<file path="src/rtl/cache_line_refill.sv">
`timescale 1ns/1ps
`default_nettype none
// ============================================================================
//  Module      : cache_line_refill
//  Description : Blocking miss handler for a set-associative cache. Accepts
//                one miss {tag,index,victim} at a time, writes the victim
//                line back word-by-word when dirty, fetches the new line
//                word-by-word over a req/ack memory port, then pulses a
//                one-cycle fill write into the selected way.
//  Ports       : clk/rst                 clock, synchronous active-high reset
//                i_miss_* / i_victim_*   miss request (valid/ready handshake)
//                o_mem_* / i_mem_*       registered req/ack memory port
//                o_fill_*                one-cycle fill write to the cache
//                o_busy                  a miss is in progress
//  Revision    : 1.0  initial release
// ============================================================================
module cache_line_refill #(
    parameter int  LINE_SIZE_BYTES = 64,
    parameter int  DATA_WIDTH      = 32,
    parameter int  TAG_BITS        = 18,
    parameter int  CACHE_LINES     = 256,
    parameter int  WAYS            = 4,
    parameter int  ADDRESS_WIDTH   = 32,
    localparam int INDEX_WIDTH     = $clog2(CACHE_LINES),
    localparam int WAY_W           = $clog2(WAYS),
    localparam int LINE_BITS       = LINE_SIZE_BYTES * 8
) (
    input  logic                     clk,
    input  logic                     rst,
    input  logic                     i_miss_valid,
    output logic                     o_miss_ready,
    input  logic [TAG_BITS-1:0]      i_miss_tag,
    input  logic [INDEX_WIDTH-1:0]   i_miss_index,
    input  logic [WAY_W-1:0]         i_victim_way,
    input  logic                     i_victim_dirty,
    input  logic [TAG_BITS-1:0]      i_victim_tag,
    input  logic [LINE_BITS-1:0]     i_victim_line,
    output logic                     o_mem_req,
    output logic                     o_mem_we,
    output logic [ADDRESS_WIDTH-1:0] o_mem_addr,
    output logic [DATA_WIDTH-1:0]    o_mem_wdata,
    input  logic                     i_mem_ack,
    input  logic [DATA_WIDTH-1:0]    i_mem_rdata,
    output logic                     o_fill_valid,
    output logic [INDEX_WIDTH-1:0]   o_fill_index,
    output logic [WAY_W-1:0]         o_fill_way,
    output logic [TAG_BITS-1:0]      o_fill_tag,
    output logic [LINE_BITS-1:0]     o_fill_line,
    output logic                     o_busy
);

    localparam int WORDS    = LINE_BITS / DATA_WIDTH;
    localparam int WCNT_W   = $clog2(WORDS);
    localparam int LANE_W   = $clog2(DATA_WIDTH / 8);
    localparam int OFFSET_W = $clog2(LINE_SIZE_BYTES);
    localparam logic [WCNT_W-1:0] LAST_WORD = WCNT_W'(WORDS - 1);

    typedef enum logic [1:0] {
        S_IDLE      = 2'd0,
        S_WRITEBACK = 2'd1,
        S_FETCH     = 2'd2,
        S_FILL      = 2'd3
    } state_t;

    state_t                   state_q, state_d;
    logic [WCNT_W-1:0]        wcnt_q, wcnt_d;
    logic [TAG_BITS-1:0]      tag_q, tag_d;
    logic [INDEX_WIDTH-1:0]   index_q, index_d;
    logic [WAY_W-1:0]         way_q, way_d;
    logic [TAG_BITS-1:0]      vtag_q, vtag_d;
    logic [LINE_BITS-1:0]     vline_q, vline_d;
    logic [LINE_BITS-1:0]     buf_q, buf_d;
    logic                     mem_req_q, mem_req_d;
    logic                     mem_we_q, mem_we_d;
    logic [ADDRESS_WIDTH-1:0] mem_addr_q, mem_addr_d;
    logic [DATA_WIDTH-1:0]    mem_wdata_q, mem_wdata_d;
    logic                     fill_valid_q, fill_valid_d;
    logic [OFFSET_W-1:0]      offset_d;

    always_ff @(posedge clk) begin
        if (rst) begin
            state_q      <= S_IDLE;
            wcnt_q       <= '0;
            tag_q        <= '0;
            index_q      <= '0;
            way_q        <= '0;
            vtag_q       <= '0;
            vline_q      <= '0;
            buf_q        <= '0;
            mem_req_q    <= 1'b0;
            mem_we_q     <= 1'b0;
            mem_addr_q   <= '0;
            mem_wdata_q  <= '0;
            fill_valid_q <= 1'b0;
        end else begin
            state_q      <= state_d;
            wcnt_q       <= wcnt_d;
            tag_q        <= tag_d;
            index_q      <= index_d;
            way_q        <= way_d;
            vtag_q       <= vtag_d;
            vline_q      <= vline_d;
            buf_q        <= buf_d;
            mem_req_q    <= mem_req_d;
            mem_we_q     <= mem_we_d;
            mem_addr_q   <= mem_addr_d;
            mem_wdata_q  <= mem_wdata_d;
            fill_valid_q <= fill_valid_d;
        end
    end

    always_comb begin
        state_d = state_q;
        wcnt_d  = wcnt_q;
        tag_d   = tag_q;
        index_d = index_q;
        way_d   = way_q;
        vtag_d  = vtag_q;
        vline_d = vline_q;
        buf_d   = buf_q;

        case (state_q)
            S_IDLE: begin
                // o_miss_ready is high in IDLE, so valid alone completes the handshake.
                if (i_miss_valid) begin
                    tag_d   = i_miss_tag;
                    index_d = i_miss_index;
                    way_d   = i_victim_way;
                    vtag_d  = i_victim_tag;
                    vline_d = i_victim_line;
                    wcnt_d  = '0;
                    state_d = i_victim_dirty ? S_WRITEBACK : S_FETCH;
                end
            end
            S_WRITEBACK: begin
                if (i_mem_ack) begin
                    // Counter wraps to 0 on the last word, ready for the fetch pass.
                    wcnt_d = wcnt_q + WCNT_W'(1);
                    if (wcnt_q == LAST_WORD) begin
                        state_d = S_FETCH;
                    end
                end
            end
            S_FETCH: begin
                if (i_mem_ack) begin
                    buf_d[int'(wcnt_q) * DATA_WIDTH +: DATA_WIDTH] = i_mem_rdata;
                    wcnt_d = wcnt_q + WCNT_W'(1);
                    if (wcnt_q == LAST_WORD) begin
                        state_d = S_FILL;
                    end
                end
            end
            default: begin
                state_d = S_IDLE;
            end
        endcase
    end

    // Memory-port and fill outputs are computed from the next state so they
    // can be registered without adding a cycle of latency; while a word is
    // stalled the inputs to this logic are unchanged, so the port holds.
    always_comb begin
        offset_d     = OFFSET_W'(wcnt_d) << LANE_W;
        mem_req_d    = (state_d == S_WRITEBACK) || (state_d == S_FETCH);
        mem_we_d     = (state_d == S_WRITEBACK);
        mem_addr_d   = '0;
        mem_wdata_d  = '0;
        fill_valid_d = (state_d == S_FILL);
        if (state_d == S_WRITEBACK) begin
            mem_addr_d  = {vtag_d, index_d, offset_d};
            mem_wdata_d = vline_d[int'(wcnt_d) * DATA_WIDTH +: DATA_WIDTH];
        end else if (state_d == S_FETCH) begin
            mem_addr_d  = {tag_d, index_d, offset_d};
        end
    end

    assign o_miss_ready = (state_q == S_IDLE);
    assign o_busy       = (state_q != S_IDLE);
    assign o_mem_req    = mem_req_q;
    assign o_mem_we     = mem_we_q;
    assign o_mem_addr   = mem_addr_q;
    assign o_mem_wdata  = mem_wdata_q;
    assign o_fill_valid = fill_valid_q;
    assign o_fill_index = index_q;
    assign o_fill_way   = way_q;
    assign o_fill_tag   = tag_q;
    assign o_fill_line  = buf_q;

endmodule
`default_nettype wire

</file>
<file path="config.mk">
export PLATFORM = ihp-sg13g2
export DESIGN_NAME = cache_line_refill
export DESIGN_NICKNAME = d
export VERILOG_FILES = /design/src/rtl/cache_line_refill.sv
export SDC_FILE = /design/constraint.sdc
export NUM_CORES = 2
export LEC_CHECK = 0
export BUFFER_PORTS_ARGS = -buffer_cell sg13g2_buf_2
export CORE_MARGIN = 20
export CORE_UTILIZATION = 50
export CTS_BUF_LIST = sg13g2_buf_8 sg13g2_buf_16
export DETAILED_ROUTE_END_ITERATION = 7
export GPL_TIMING_DRIVEN = 1
export PLACE_DENSITY = 0.78
export SKIP_LAST_GASP = 1
export SLEW_MARGIN = 30
export SYNTH_ARGS = -nofsm -noshare
export SYNTH_HDL_FRONTEND = slang
export SYNTH_SLANG_ARGS = --single-unit
</file>
<file path="constraint.sdc">
create_clock -name clk -period 1.5 [get_ports clk]
set_input_delay 0.075 -clock clk [delete_from_list [all_inputs] [get_ports clk]]
set_output_delay 0.075 -clock clk [all_outputs]
set_load 0.05 [all_outputs]
</file>
==> results_dict.tcl <==
set metrics [dict create \
    cp_max_fo 6 \
    p_leak_nw 4375 \
    gp_congestion 0.6252 \
    drc_errors 0 \
    r2r_slack_ns -0.53 \
    vias 69541 \
    grt_use_total_pct 20.07 \
    antenna_found_initial 3 \
    endpoint "o_mem_wdata[2]" \
    grt_pass1_wl_um 530000 \
    end_kind "flop" \
    core_mm2 0.1981 \
    multi_input_area_mm2 0.04197 \
    cts_tree "done" \
    grt_pass1_vias 58446 \
    ant_nets 0 \
    nets 10416 \
    seq_area_frac_synth_pct 55.65 \
    crit_arrival_ns 2.32 \
    synthCells 5976 \
    skew_ns 0.01754 \
    yosys.area.top_type_share_pct 55.65 \
    violations "max-fanout violations, negative setup slack" \
    register_area_mm2 0.05590 \
    ys_types 38 \
    drv_fanout 1 \
    clk_pin_slew_ns 0.03 \
    synth.area.top_cells "dfrbpq_1 56%, nand2_1 15%, a21oi_1 11%" \
    initial_core_util_pct 50.72 \
    insertion_delay_ns 0.43 \
    synth_seq_cells 1141 \
    timing.final.hold_violations 0 \
    drtIter0Drc 9626 \
    drive_gt1_share_pct 31.08 \
    report.final.slew_viol_count 0 \
    synth_ff_type "dfrbpq_1" \
    rsz0062_at_grt "true" \
    path_class "flop to flop" \
    final_core_util_pct 79.41 \
    reg2reg_depth 11 \
    fin_crit_ns 2.033 \
    dp_cells 8814 \
    cts_buffer_depth 4 \
    r2r-end "o_mem_wdata[2]" \
    fmax_ghz 0.4919 \
    cts_root_buffer "buf_16" \
    r2r_start "state_q[1]" \
    ios 1204 \
    routedWlPerCell_um 47.18 \
    rows 117 \
    first_pass_iters 5 \
    yosysTopAreaCell "dfrbpq_1" \
    finalWirelength_um 464100 \
    ir_drop_v 0.01814 \
    cp-startpoint "state_q[1]" \
    cp-start-kind "flop" \
    synth_area_mm2 0.1005 \
    grt_max_degree 17 \
    layout.cells.non_filler 9838 \
    htreeDepth 5 \
    status "complete, but fails checks" \
    globalRouteOverflowTotal 0 \
    cts_sinks 1141 \
    dieArea_mm2 0.2384 \
    syn_to_final_growth_pct 56.56 \
    io_buffers 1201 \
    power_density_mw_per_mm2 534.6 \
    die_h_um 488.2 \
    cap_violations 0 \
    cts_made_buffers 192 \
    setup_viol 799 \
    hpwl_um 263200 \
    worst_slew_pin_slew_ns 0.4206 \
    hold_class "primary input to flop" \
    post-route-period-util_pct 135.5 \
    taps 0 \
    worstHoldStart "i_mem_rdata[18]" \
    whs_ns 0.09327 \
    setup_ws_ns -0.5328 \
    yosysWarnings 1 \
    viasPerCell 7.069 \
    syn-mean-instance-area_um2 16.81 \
    die_x_um 488.2 \
    slew_headroom_pct 83.22 \
    worstPathRequired_ns 1.79 \
    fillCellCount 6035 \
]
[per-layer routing]
layer	track usage [%]	wire length, µm	up-vias
Metal3	26.77	163000	8794
Metal5	0.2769	4035	-
Metal2	48.99	194600	33044
Metal1	-	-	27199
Metal4	7.069	102500	504
[how the worst min path moves through the flow]
stage | endpoint | slack (ns) | cells after the start
2_1_floorplan | o_fill_way[0] | 0.18 | 2
4_1_cts | o_fill_line[242] | 0.003 | 4
3_5_place_dp | vline_q[496] | 0.25 | 3
6_report | o_fill_line[82] | 0.09 | 4
5_1_grt | o_fill_line[50] | 0.03 | 4
3_3_place_gp | vline_q[376] | 0.25 | 3
[synth_stat cells (26+ instances only)]
library cell,count
and2_1,31
buf_8,47
nor4_1,33
nor3_1,65
buf_1,304
a22oi_1,26
nor2_1,189
nand3_1,32
mux2_1,318
inv_1,27
dfrbpq_1,1141
or4_1,27
nor2b_1,72
buf_2,154
buf_4,71
nand2_1,2122
a21oi_1,1177
[layout by cell type, fill, tap and decap left out, types with 3 or more instances in the layout]
cell type	Yosys	routed
nand2_1	2122	1726
buf_2	154	1381
tiehi	1	1141
dfrbpq_1	1141	1137
a21oi_1	1177	809
buf_1	304	605
dlygate4sd3_1	0	589
nand2_2	2	398
a21oi_2	0	368
buf_16	20	361
mux2_1	318	311
buf_8	47	277
nor2_1	189	144
buf_4	71	101
nor2b_1	72	65
nor2_2	3	48
nor4_2	19	46
nor3_2	1	39
nand3_1	32	32
nor3_1	65	27
or4_1	27	27
inv_1	27	26
a22oi_1	26	26
o21ai_1	21	21
and2_1	31	19
a221oi_1	19	19
nand2b_1	15	13
and2_2	0	12
a21o_1	12	12
nor2b_2	0	7
mux2_2	0	7
nor4_1	33	6
mux4_1	5	5
or2_1	4	4
dfrbpq_2	0	4
antennanp	0	3
nand4_1	3	3
xnor2_1	3	3
[power breakdown]
| part | internal (mW) | total, mW | switching, mW |
|---|---|---|---|
| Clock | 20.1 | 31.1 | 10.9 |
| Sequential | 42.6 | 43.1 | 0.579 |
| Combinational | 4.43 | 9.84 | 5.40 |
| Total | 67.1 | 84.1 | 16.9 |
[logic make-up (layout without fill, tap and decap cells)]
group           count (synthesis)  after routing  synth area share (%)
simple gates                 2625           2625                 20.03
compound gates               1255           1255                 11.53
flops                        1141           1141                 55.65
buf+inv                       625           3343                 6.781
mux                           323            323                 5.934
xor+xnor                        5              5               0.07225
other cells                     2           1146               0.01445
[metrics by stage]
step           power (mW)  area (µm²)  worst slack [ns]  TNS (ns)
3_5_place_dp        49.08      124600           -0.7647   -155.23
2_1_floorplan       46.43      108800          -0.06131    -1.546
5_1_grt             84.91      157300           -0.5984   -130.92
6_report            84.07      157300           -0.5328    -82.16
4_1_cts             80.09      146400           -0.3494    -37.80
3_3_place_gp        48.94      124600           -0.7347   -120.32
[area by class of cell]
cell class	instances	area share [%]
sequential	1141	35.55
multi-input combinational	4208	26.69
timing repair buffer	3106	26.39
clock buffer	208	5.985
tie	1143	5.275
inverter	29	0.1084
antenna	3	0.01038
[flip-flops by register name, summed over array words and instances, names as in the netlist, 2 cells and up]
signal and flops:
vline_q 512, o_fill_way 2, vtag_q 18, o_fill_line 512, o_mem_addr 30, o_fill_index 8, wcnt_q 4, o_fill_tag 18
state_q 2, o_mem_wdata 32
[critical path: stages, from the launching register on]
cell and delay [ns]:
dfrbpq_2 0.21, xor2_1 0.16, buf_2 0.13, nand4_1 0.18, nand2_2 0.10, nand3_1 0.17
buf_8 0.14, buf_16 0.08, buf_16 0.07, buf_1 0.08, nor4_2 0.32, or4_1 0.25
[what timing repair did]
item | in CTS | in global routing
gates cloned | 0 | 0
pin swaps | 83 | 402
endpoints found under the hold margin | 786 | 0
gates resized for setup | 349 | 1403
endpoints found under the setup margin | 979 | 1007
hold buffers | 589 | 0
setup buffers | 78 | 186
No activity file was read; power rests on OpenSTA's default activity.
